### src/rtl/baccarat_pkg.sv
// Shared types and constants for the baccarat round controller and its datapath.
package baccarat_pkg;

  localparam int unsigned CNT_W   = 8;
  localparam int unsigned CARDS_W = 9;

  // Light pair is {player_win_light, dealer_win_light}
  localparam logic [1:0] WIN_PLAYER = 2'b10;
  localparam logic [1:0] WIN_DEALER = 2'b01;
  localparam logic [1:0] WIN_TIE    = 2'b11;

  typedef enum logic [2:0] {
    IDLE  = 3'd0,
    CLR   = 3'd1,
    DEAL  = 3'd2,
    TALLY = 3'd3,
    SHOW  = 3'd4,
    SHUF  = 3'd5
  } round_state_t;

endpackage

### src/rtl/sat_counter.sv
// Up-counter that sticks at all-ones; clear has priority over inc.
module sat_counter #(
  parameter int unsigned WIDTH = 8
) (
  input  logic             clk,
  input  logic             clear,
  input  logic             inc,
  output logic [WIDTH-1:0] count
);

  always_ff @(posedge clk) begin
    if (clear) begin
      count <= '0;
    end else if (inc && (count != {WIDTH{1'b1}})) begin
      count <= count + WIDTH'(1);
    end
  end

endmodule

### src/rtl/round_scheduler.sv
// Round-level controller: paces the dealing machine with step pulses, tallies
// outcomes from the win lights and requests a reshuffle when the shoe runs low.
module round_scheduler
  import baccarat_pkg::*;
#(
  parameter int unsigned SHOE_LIMIT  = 300,
  parameter int unsigned AUTO_PERIOD = 0
) (
  input  logic               slow_clock,
  input  logic               reset,
  input  logic               deal_req,
  input  logic               card_loaded,
  input  logic               player_win_light,
  input  logic               dealer_win_light,
  input  logic               shuffle_done,
  output logic               step,
  output logic               round_rst,
  output logic               shuffle_req,
  output logic               result_valid,
  output logic [CNT_W-1:0]   player_wins,
  output logic [CNT_W-1:0]   dealer_wins,
  output logic [CNT_W-1:0]   ties,
  output logic [CNT_W-1:0]   rounds,
  output logic [CARDS_W-1:0] cards_used
);

  localparam int unsigned TMR_W = (AUTO_PERIOD > 1) ? $clog2(AUTO_PERIOD) : 1;
  localparam logic [TMR_W-1:0] TMR_RELOAD =
    (AUTO_PERIOD > 0) ? TMR_W'(AUTO_PERIOD - 1) : '0;

  round_state_t     state;
  round_state_t     next_state;
  logic [1:0]       lights;
  logic [1:0]       lights_q;
  logic [TMR_W-1:0] tmr;
  logic             load_win;
  logic             step_next;
  logic             player_inc;
  logic             dealer_inc;
  logic             tie_inc;
  logic             round_inc;
  logic             cards_inc;
  logic             cards_clr;

  assign lights    = {player_win_light, dealer_win_light};
  assign cards_inc = load_win & card_loaded;
  assign cards_clr = reset | ((state == SHUF) & shuffle_done);

  always_ff @(posedge slow_clock) begin
    if (reset) begin
      state <= IDLE;
    end else begin
      state <= next_state;
    end
  end

  // Win lights in DEAL take priority over a same-cycle deal_req
  always_comb begin
    next_state = state;
    case (state)
      IDLE:    if (deal_req) next_state = CLR;
      CLR:     next_state = DEAL;
      DEAL:    if (|lights) next_state = TALLY;
      TALLY:   next_state = SHOW;
      SHOW: begin
        if (deal_req) begin
          next_state = (32'(cards_used) >= SHOE_LIMIT) ? SHUF : CLR;
        end
      end
      SHUF:    if (shuffle_done) next_state = CLR;
      default: next_state = IDLE;
    endcase
  end

  always_comb begin
    step_next  = 1'b0;
    player_inc = 1'b0;
    dealer_inc = 1'b0;
    tie_inc    = 1'b0;
    round_inc  = 1'b0;
    if ((state == DEAL) && (next_state == DEAL)) begin
      step_next = (AUTO_PERIOD == 0) ? deal_req : (tmr == '0);
    end
    if (state == TALLY) begin
      round_inc  = 1'b1;
      player_inc = (lights_q == WIN_PLAYER);
      dealer_inc = (lights_q == WIN_DEALER);
      tie_inc    = (lights_q == WIN_TIE);
    end
  end

  // Registered outputs, card-load window and auto-step timer
  always_ff @(posedge slow_clock) begin
    if (reset) begin
      step         <= 1'b0;
      round_rst    <= 1'b1;
      shuffle_req  <= 1'b0;
      result_valid <= 1'b0;
      load_win     <= 1'b0;
      lights_q     <= 2'b00;
      tmr          <= '0;
    end else begin
      step         <= step_next;
      round_rst    <= (next_state == CLR);
      shuffle_req  <= (next_state == SHUF);
      result_valid <= (next_state == SHOW);
      load_win     <= step;
      if (state == DEAL) begin
        lights_q <= lights;
      end
      if ((next_state == DEAL) && ((state != DEAL) || (tmr == '0))) begin
        tmr <= TMR_RELOAD;
      end else if (state == DEAL) begin
        tmr <= tmr - TMR_W'(1);
      end
    end
  end

  sat_counter #(.WIDTH(CNT_W)) u_player_wins (
    .clk(slow_clock), .clear(reset), .inc(player_inc), .count(player_wins)
  );

  sat_counter #(.WIDTH(CNT_W)) u_dealer_wins (
    .clk(slow_clock), .clear(reset), .inc(dealer_inc), .count(dealer_wins)
  );

  sat_counter #(.WIDTH(CNT_W)) u_ties (
    .clk(slow_clock), .clear(reset), .inc(tie_inc), .count(ties)
  );

  sat_counter #(.WIDTH(CNT_W)) u_rounds (
    .clk(slow_clock), .clear(reset), .inc(round_inc), .count(rounds)
  );

  sat_counter #(.WIDTH(CARDS_W)) u_cards_used (
    .clk(slow_clock), .clear(cards_clr), .inc(cards_inc), .count(cards_used)
  );

endmodule

### config.mk
export PLATFORM = asap7
export DESIGN_NAME = round_scheduler
export DESIGN_NICKNAME = d
export VERILOG_FILES = /design/src/rtl/baccarat_pkg.sv /design/src/rtl/sat_counter.sv /design/src/rtl/round_scheduler.sv
export SDC_FILE = /design/constraint.sdc
export NUM_CORES = 1
export LEC_CHECK = 0
export BUFFER_PORTS_ARGS = -buffer_cell BUFx2_ASAP7_75t_R
export CAP_MARGIN = 20
export CORE_ASPECT_RATIO = 1.2
export CORE_MARGIN = 1
export CORE_UTILIZATION = 35
export CORNER = BC
export DETAILED_ROUTE_END_ITERATION = 16
export PLACE_DENSITY = 0.58
export SETUP_SLACK_MARGIN = 30.0
export SLEW_MARGIN = 20
export SYNTH_ARGS = -nofsm -noshare
export SYNTH_HDL_FRONTEND = slang
export SYNTH_SLANG_ARGS = --single-unit
### constraint.sdc
# times in ps, capacitances in fF
create_clock -name slow_clock -period 247 [get_ports slow_clock]
set_clock_uncertainty 15 [all_clocks]
set_input_delay 49.4 -clock slow_clock [delete_from_list [all_inputs] [get_ports slow_clock]]
set_output_delay 49.4 -clock slow_clock [all_outputs]
set_load 1 [all_outputs]
Word level (Yosys, flattened, before mapping)
Cells that the tools add are included.
- reductions and logical operators: 9
- add/subtract/negate cells: 5
- equality and inequality tests: 17
- bitwise gates (word level): 4
- multiplexer cells: 10
- $lt $le $gt $ge: 1
- operators with widths (operator ; count):
    $add 8x1->8 const B ; 4
    $ne 8x8->1 const B ; 4
    $pmux 3 s6 ; 1
    $mux 3 ; 5
    $eq 3x3->1 const B ; 4
    $add 9x1->9 const B ; 1
    $eq 3x2->1 const B ; 3
    $ge 9x9->1 const B ; 1
    $ne 9x9->1 const B ; 1
    $eq 3x1->1 const B ; 2
    $logic_and 1x1->1 ; 6
    $eq 2x2->1 const B ; 2
    $mux 1 ; 4
    $reduce_or 2->1 ; 2
    $logic_not 3->1 ; 1
    $and 1x1->1 ; 2
    $eq 2x1->1 const B ; 1
    $not 1->1 ; 1
    $or 1x1->1 ; 1
- logic and storage cells: 58
- register bits after elaboration: 51
- input port bits: 7
- output and inout port bits: 45

Longest topological paths before layout
Gate-level depths: netlist (run 1).
- depth in word-level cells: 8
- mapped depth: 7
- mapped depth without buffers: 5

Cells and area by module
Synthesis (run 1) repeated with hierarchy kept, for this count alone.
- cells, all modules: 295
- area, all modules: 37.544 µm²
- by module, submodules not included (module ; area an instance (µm²) ; sequential area each (µm²) ; times used ; cells each):
    sat_counter (u_dealer_wins ...) ; 5.599 ; 2.333 ; 4 ; 45
    round_scheduler ; 7.902 ; 2.916 ; 1 ; 64
    sat_counter (u_cards_used) ; 7.246 ; 2.624 ; 1 ; 51

Worst setup path before layout (run 1)
No wires, ideal clock.
- kind: register to register
- from: register state[2]
- to: register u_player_wins.count[3]
- library setup time: 14.9 ps
- buffers on the path: 2
- period minus slack after synthesis: 200.9 ps
- arrival time: 171.0 ps
- cell stages (with the launch flop): 8
- data required time: 217.1 ps
- setup slack: 46.1 ps
- cells stage by stage: DFFHQNx1 BUFx6f INVx5 OR5x1 BUFx6f OR5x1 XNOR2x1 AND2x4
- word-level cells in the longest chain between the ends: 3
- ends and longest elaborated chain (what ; line ; source):
    start: declaration ; round_scheduler.sv:31 ; round_state_t state;
    start signal: assignment ; round_scheduler.sv:53 ; state <= next_state;
    $eq 3x2->1 ; round_scheduler.sv:84 ; if (state == TALLY) begin
    $mux 1 ; round_scheduler.sv:84 ;
    $logic_and 1x1->1 ; sat_counter.sv:14 ; end else if (inc && (count != {WIDTH{1'b1}})) begin
    end signal: assignment ; sat_counter.sv:15 ; count <= count + WIDTH'(1);
    end: declaration ; sat_counter.sv:8 ; output logic [WIDTH-1:0] count
No other way between the ends.
A chain may end at the register's enable or synchronous reset.

Final worst setup path (run 1)
- from: register state[1]
- to: register u_player_wins.count[3]
The elaborated chain is that of the path after synthesis.

==> results of run 1 <==
## layout make-up
cell class              instances  area share
multi-input cells             170      0.4171
inverters                      57     0.06057
clock inverters                 2    0.004500
flip-flops and latches         51      0.3531
clock buffers                   6     0.01488
well taps                      80     0.05538
repair buffers                 54     0.09450
## metrics by stage
step                worst slack [ps]  power, mW  instance area, sq um
finish                         40.73     0.5402                 42.12
CTS                            41.62     0.5445                 42.12
global route                   34.04     0.5560                 42.12
global placement               40.21     0.3810                 41.31
floorplan                      46.08     0.3749                 35.79
detailed placement             38.08     0.3813                 41.31
## cells in the mapped netlist (2+ instances only)
library cell  count
AOI21x1           5
AND3x1           21
NAND2x1          13
OR2x2             6
NOR3x1            2
OR3x1            20
OAI21x1          13
XNOR2x2           6
OA211x2           9
OR4x1            16
BUFx6f            2
INVx1            56
XNOR2x1           4
AND2x2           10
OR5x1             6
AO21x1           10
DFFHQNx1         51
AND2x4            2
OA21x2            6
NOR2x1           12
OR3x4             2
AND5x1            2
BUFx2             7
## state kept, by name, indices dropped and copies added (netlist names)
name / flops
u_player_wins.count: 8
u_dealer_wins.count: 8
step: 1
result_valid: 1
u_ties.count: 8
lights_q: 2
u_rounds.count: 8
load_win: 1
u_cards_used.count: 9
state: 3
shuffle_req: 1
round_rst: 1
## metal layers
metal / routed length (um) / vias up
M6: 0 / 0
M4: 50 / 29
M3: 292 / 81
M7: 0 / -
M2: 248 / 1287
M5: 21 / 0
M1: - / 1050
## kinds of logic after synthesis
kind of cell	count (synthesis)
xor gates and xnor gates	11
DFF	51
buffers and inverters	66
and+or+nand+nor	116
AOI/OAI and AO/OA	43
## power by group
group / leakage, nW / internal, mW / switching (mW)
logic: 16.8 / 0.0194 / 0.0220
clock network: 0.614 / 0.0650 / 0.107
registers: 8.39 / 0.318 / 0.00842
total: 25.8 / 0.402 / 0.138
## critical path, cell delays in order (launching register included)
cell	delay, ps
DFFHQNx1	60
OR5x1	56
OR5x1	41
XNOR2x1	12
AND2x4	15
## worst paths after layout
path	depth (start not counted)	slack, ps	to	start
max reg2reg	4	41	u_player_wins.count[3]	state[1]
max	4	41	u_player_wins.count[3]	state[1]
min reg2reg	1	23	load_win	step
min	2	5	step	deal_req
==> summary.txt, run 1 <==
Clocking
  • CTS tree: built
  • CTS Sinks: 51
  • Reg clk slew, reported paths: 22 ps
  • Hold_buf cts: 0
  • Inserted Clock Buffers: 5
  • H-tree levels: 2
  • Resize count post-CTS: 0
  • Clock Latency Late Sink: 44 ps
  • CTS Buffer Depth: 2
  • Root buf cell: BUFx4
  • Post-CTS setup buffers: 0

Synth
  • #FFs+latches synth: 51
  • Main synth FF type: DFFHQNx1
  • Area fraction in compound gates after synthesis: 0.1295
  • Cell count after synthesis: 287
  • Post-Syn Area: 35.79 sq um
  • Syn Area/Cell: 0.1247 sq um
  • Sequential cell area fraction in the yosys report: 0.4155
  • Async set-or-reset flop fraction in the synthesized netlist: 0
  • XOR/XNOR Fraction of Synth Area: 0.05092
  • Netlist cell types: 29
  • Largest cells by area after synthesis: DFFHQNx1, INVx1, AND3x1, OR3x1, OR4x1
  • Yosys warning count: 1
  • Synth Net Count: 294
  • Largest family of logic cells by synthesized area: simple AND/OR/NAND/NOR gates
  • Simple logic cell fraction of the synthesized area: 0.3104
  • Synth area leader: DFFHQNx1
  • Top cell type's share of synthesized area: 0.4155
  • Adder-cell share of the synthesized area: 0

Finish
  • NumNets Final: 346
  • Fin util: 0.4249
  • Most frequent cells in the layout: INVx1, BUFx2, DFFHQNx1
  • # fillers: 548
  • Sequential Area: 14.87 sq um
  • Most common cell after layout, fill and taps aside: INVx1
  • Fin cells: 420
  • N_diodes: 0
  • Multi-input gate area: 17.57 sq um
  • Synthesis-to-layout area growth: 17.68%
  • Share of cells above drive strength 1: 0.3206

Routing
  • First DRT Iteration DRCs: 36
  • Vias: 2,447
  • Drt wl/cell: 1.457 um
  • Drt drc: 0
  • WL final: 612 um
  • DRT Pass-1 Iters: 3
  • Routed Antenna Nets: 0
  • Via density: 5.826

Floorplan
  • Die Footprint: 146.9 sq um
  • # rows: 40
  • Core area: 99.14 sq um
  • Initial Utilization: 0.3610
  • Die height: 13.08 um
  • Num ports: 52
  • Die Wd: 11.23 um

GRT
  • Largest net degree at the start of global routing: 20
  • First-pass GRT wire length: 1027 um
  • Tot GR Track Use: 0.05358
  • Global route overflow: 0
  • Number of global-route vias before repair: 2,337
  • Gr busiest metal: M2
  • GR Util M2: 0.1140
  • M4 usage: 0.02423
  • M3 usage: 0.1069

Worst setup path
  • Critical Path AT: 228 ps
  • WS Path Type: flip-flop to flip-flop
  • CP Max Fanout: 10
  • Setup crit start kind: flip-flop
  • Crit. End Element: flip-flop
  • Worst EP required: 269 ps

Place
  • Post-DP HPWL: 483.1 um
  • GP Congestion: 0.5096
  • Port Buf Inserts: 51
  • Placed insts: 412

STA
  • Final setup vio count: 0
  • Max Clk Rate: 4848 MHz
  • Slew margin rel.: 0.8245
  • Fin crit share: 0.8351
  • Final hold vios: 0
  • Max-slew violation count: 0
  • Hold WS: 5.155 ps
  • Minimum clock period: 206.3 ps
  • Setup TNS: 0 ps
  • Worst slew pin tran: 56.16 ps
  • RSZ-0062 raised after global routing: false

Power and ir drop
  • PD cells: 12,820 nW/um^2
  • Leak: 25.76 nW
  • VDD IR max: 4.595 mV

Run status
  • Outcome: finished, final reports clean

Hold path
  • Hold WC Path Type: input pin to flip-flop

Job
  • Reported max-cap violation count: 0
(Power assumes the default switching activity.)
==> run 2: changes to the inputs <==
- clock period: 247 -> 190 ps (I/O delays scaled with it)
==> run 2 against run 1 <==
  * Global-route usage up 0.86 points
  * Total power up 41%
  * Fmax rose by 10%
  * Critical endpoint unchanged
  * Largest cell class unchanged
  * Largest power group unchanged
==> summary.txt, run 2 (synthesized netlist as in run 1, its figures left out) <==
Worst setup path
  • WS Path Type: flip-flop to flip-flop
  • RR Startpoint: state[2]
  • FF-to-FF End: u_player_wins.count[3]
  • R2R setup slack: 3 ps
  • CP max stage cell: DFFHQNx1
  • Critical Path AT: 210 ps
  • R2R depth: 5
  • Worst EP required: 212 ps
  • Crit path cell chain: INVx5 -> OR5x2 -> OR5x1 -> XNOR2x1 -> AND2x4
  • Crit. Startpoint: state[2]
  • Setup crit start kind: flip-flop
  • Slowest stage delay, CP: 50 ps
  • Crit. End Element: flip-flop
  • CP Max Fanout: 8

Power and ir drop
  • Leak: 43.97 nW
  • Power after layout: 0.7594 mW
  • PD cells: 14,210 nW/um^2
  • VDD IR max: 4.490 mV

STA
  • Fin crit share: 0.9861
  • Minimum clock period: 187.4 ps
  • Worst slew pin tran: 52.99 ps
  • Max Clk Rate: 5337 MHz
  • RSZ-0062 raised after global routing: true
  • Max-slew violation count: 0
  • Final hold vios: 0
  • Slew margin rel.: 0.8344
  • Final setup vio count: 0

Run status
  • Outcome: finished, final reports clean

Clocking
  • CTS Sinks: 51
  • Root buf cell: BUFx4
  • CTS Buffer Depth: 2
  • H-tree levels: 2
  • CTS tree: built
  • Clock Latency Late Sink: 45 ps
  • Reg clk slew, reported paths: 22 ps
  • Inserted Clock Buffers: 5

Routing
  • First DRT Iteration DRCs: 56
  • DRT Pass-1 Iters: 2
  • Via density: 5.571
  • Routed Antenna Nets: 0
  • WL final: 725 um
  • Vias: 2,925
  • Drt drc: 0
  • Drt wl/cell: 1.381 um

Finish
  • Most frequent cells in the layout: BUFx3, DFFHQNx1, INVx2
  • Share of cells above drive strength 1: 0.5708
  • Largest reg by FF count: u_cards_used.count
  • N_diodes: 0
  • Max reg flops: 9
  • NumNets Final: 451
  • # fillers: 550
  • Synthesis-to-layout area growth: 49.33%
  • Fin util: 0.5391
  • Most common cell after layout, fill and taps aside: BUFx3

Hold path
  • Hold WC Path Type: input pin to flip-flop
  • WHS Endpoint: u_cards_used.count[0]
  • Hold path depth: 3
  • Hold path start: card_loaded

GRT
  • Tot GR Track Use: 0.06223
  • Global route overflow: 0
  • Number of global-route vias before repair: 2,915
  • First-pass GRT wire length: 1194 um
  • Largest net degree at the start of global routing: 20

Job
  • Reported max-cap violation count: 0

Floorplan
  • Num ports: 52
  • Die Wd: 11.23 um
  • Core area: 99.14 sq um
  • Die height: 13.08 um
  • # rows: 40
  • Initial Utilization: 0.3610
  • Die Footprint: 146.9 sq um

Place
  • GP Congestion: 0.5163
  • Port Buf Inserts: 51
  • Post-DP HPWL: 518.4 um
-- run 2: where the power goes --
group / internal [mW] / total, mW / switching (mW)
combinational: 0.0520 / 0.0946 / 0.0426
clock: 0.106 / 0.246 / 0.139
sequential: 0.413 / 0.419 / 0.00581
-- run 2: how the worst max path moves through the flow --
stage | end | cells after the start
global route | u_player_wins.count[3] | 5
detailed placement | u_player_wins.count[3] | 5
global placement | u_player_wins.count[3] | 5
CTS | u_player_wins.count[3] | 5
floorplan | u_player_wins.count[3] | 7
finish | u_player_wins.count[3] | 5
-- run 2: worst max-delay path, delay by kind of cell (launching register included) --
family	cells	cell delay [ps]
XOR/XNOR	1	11
buffers and inverters	1	7
flip-flops	1	50
AND/OR/NAND/NOR	3	96
-- run 2: per-stage QoR --
stage	setup slack, ps	std cells	TNS (ps)	hold slack, ps	area [sq um]
2_1_floorplan	-9.644	287	-52.21	20.97	35.93
6_report	2.637	525	0	3.050	53.45
5_1_grt	-2.786	525	-7.256	2.029	53.45
3_3_place_gp	-9.955	445	-41.37	23.93	44.34
4_1_cts	2.035	510	0	2.218	51.55
3_5_place_dp	-10.71	445	-49.45	23.64	44.34
-- run 2: cell type report --
| cell class | instances | area (sq um) | area share |
|---|---|---|---|
| Inverter | 57 | 3.091 | 0.05783 |
| Timing Repair Buffer | 159 | 14.26 | 0.2668 |
| Clock inverter | 2 | 0.1750 | 0.003273 |
| Sequential cell | 51 | 14.89 | 0.2785 |
| Tap cell | 80 | 2.333 | 0.04364 |
| Clock buffer | 6 | 0.7436 | 0.01391 |
| Multi-Input combinational cell | 170 | 17.96 | 0.3361 |
-- run 2: layer usage --
metal / wire length (um) / up-vias / GRT usage
M1: - / 1260 / -
M2: 265 / 1514 / 0.1247
M3: 371 / 126 / 0.1316
M4: 65 / 25 / 0.02701
M5: 22 / 0 / 0.01926
M6: 0 / 0 / 0
M7: 0 / - / 0
-- run 2: timing repair --
action                                 CTS  global route
resized for setup                       80            12
gates cloned                             0             0
pin swaps                               35            24
setup endpoints to repair               88            94
hold buffers                             2             0
setup buffers                           55            15
endpoints found under the hold margin    5             0
==> run 3: changes to the inputs <==
- clock period: 190 -> 205 ps (I/O delays scaled with it)
==> run 3 against run 2 <==
  * Hold slack improved by 2.3 ps
  * Fmax shrank 3.2%
  * Global-route usage fell by 0.28 points
  * Non-clock buffer count down 33
  * Largest cell class unchanged
  * Critical path type unchanged
  * Worst setup slack better by 8.8 ps
  * Flip-flop and latch count stayed put
  * Die area stayed put
  * Combinational power is 30% lower
  * Core utilization shrank 4.2 points
  * Critical path depth is the same
==> summary.txt, run 3 (synthesized netlist as in run 1, its figures left out) <==
Run status
  • Outcome: finished, final reports clean

Power and ir drop
  • Leak: 37.54 nW
  • VDD IR max: 4.529 mV
  • PD cells: 12,860 nW/um^2

Routing
  • Drt wl/cell: 1.429 um
  • WL M4: 47 um
  • M3 WL: 354 um
  • Vias: 2,798
  • Routed Antenna Nets: 0
  • Top Metal Used: M5
  • DRT Pass-1 Iters: 3
  • WL final: 700 um
  • Drt drc: 0
  • First DRT Iteration DRCs: 85
  • Via density: 5.710
  • M2 Wirelength: 274 um

Worst setup path
  • R2R depth: 5
  • Buffers plus inverters on the worst setup path: 1
  • WS Path Type: flip-flop to flip-flop
  • CP max stage cell: DFFHQNx1
  • FF-to-FF End: u_ties.count[6]
  • Cell family with most CP delay: simple AND/OR/NAND/NOR gates
  • R2R setup slack: 11 ps
  • WP depth: 5
  • RR Startpoint: state[2]
  • Setup crit start kind: flip-flop
  • Crit. End Element: flip-flop
  • Worst EP required: 226 ps
  • Critical Path AT: 214 ps
  • CP Max Fanout: 6
  • Slowest stage delay, CP: 50 ps
  • Crit path cell chain: INVx5 -> OR5x2 -> OR4x1 -> NAND2x1 -> AND3x2

Hold path
  • Hold path depth: 4
  • Hold path start: dealer_win_light
  • WHS Endpoint: result_valid
  • Hold WC Path Type: input pin to flip-flop

Clocking
  • CTS Buffer Depth: 2
  • Inserted Clock Buffers: 5
  • H-tree levels: 2
  • CTS Sinks: 51
  • Clock Latency Late Sink: 44 ps
  • Reg clk slew, reported paths: 20 ps
  • CTS tree: built
  • Root buf cell: BUFx4

STA
  • Max Clk Rate: 5166 MHz
  • Slew margin rel.: 0.8419
  • Final hold vios: 0
  • Max-slew violation count: 0
  • Minimum clock period: 193.6 ps
  • Fin crit share: 0.9442
  • RSZ-0062 raised after global routing: true
  • Worst slew pin tran: 50.60 ps
  • Hold WS: 5.315 ps
  • Setup TNS: 0 ps
  • Final setup vio count: 0

GRT
  • Tot GR Track Use: 0.05939
  • Global route overflow: 0
  • Number of global-route vias before repair: 2,701
  • First-pass GRT wire length: 1141 um
  • Largest net degree at the start of global routing: 22

Finish
  • Share of cells above drive strength 1: 0.5000
  • Most frequent cells in the layout: BUFx3, DFFHQNx1, INVx1
  • Most common cell after layout, fill and taps aside: BUFx3
  • N_diodes: 0
  • Synthesis-to-layout area growth: 37.60%
  • Max reg flops: 9
  • NumNets Final: 418
  • Largest reg by FF count: u_cards_used.count

Floorplan
  • Num ports: 52
  • Die height: 13.08 um
  • Die Wd: 11.23 um
  • Initial Utilization: 0.3610
  • Core area: 99.14 sq um
  • Die Footprint: 146.9 sq um
  • # rows: 40

Job
  • Reported max-cap violation count: 0

Place
  • Post-DP HPWL: 507.2 um
  • Port Buf Inserts: 51
  • GP Congestion: 0.5095
run 3: worst max-delay path by stage:
stage | endpoint | from
after global placement | u_player_wins.count[3] | state[2]
after CTS | u_player_wins.count[3] | state[2]
after detailed placement | u_player_wins.count[3] | state[2]
after floorplan | u_player_wins.count[3] | state[2]
after global routing | u_ties.count[6] | state[2]
final | u_ties.count[6] | state[2]
run 3: power by group:
group	switching (mW)	internal, mW	total [mW]
clock	0.112	0.0654	0.178
combinational	0.0341	0.0324	0.0665
sequential	0.00568	0.384	0.389
run 3: stage by stage:
| step | setup slack (ps) | cell area (sq um) | cells | power [mW] | util |
|---|---|---|---|---|---|
| after floorplan | 5.356 | 35.84 | 287 | 0.4520 | - |
| after global placement | 3.469 | 42.56 | 426 | 0.4638 | 0.4293 |
| after detailed placement | 1.293 | 42.56 | 426 | 0.4640 | 0.4293 |
| after CTS | 11.27 | 46.55 | 465 | 0.6342 | 0.4696 |
| after global routing | 8.524 | 49.25 | 490 | 0.6500 | 0.4968 |
| final | 11.44 | 49.25 | 490 | 0.6333 | 0.4968 |
run 3: cell type report:
type	instances	area, sq um
repair buffers	126	10.67
clock buffers	6	0.5832
fillers	558	49.89
multi-input cells	170	17.92
flip-flops and latches	51	14.93
inverters	57	2.814
well taps	80	2.333
run 3: metal layers:
layer  global-route usage  vias up
M1                      -     1197
M2                 0.1224     1474
M3                 0.1237      100
M4                0.02339       27
M5                0.01955        0
M6                      0        0
M7                      0        -
run 3: worst register-to-register path, stage delays in order, from the launching register on:
cell      delay [ps]
DFFHQNx1          50
INVx5              8
OR5x2             45
OR4x1             37
NAND2x1           11
AND3x2            20
run 3: what timing repair did:
item                                    in CTS  in global routing
hold buffers                                 2                  0
gates resized for setup                     25                 27
setup buffers                               31                 25
endpoints found under the setup margin      56                 71
pin swaps                                   22                 16
endpoints found under the hold margin        3                  0
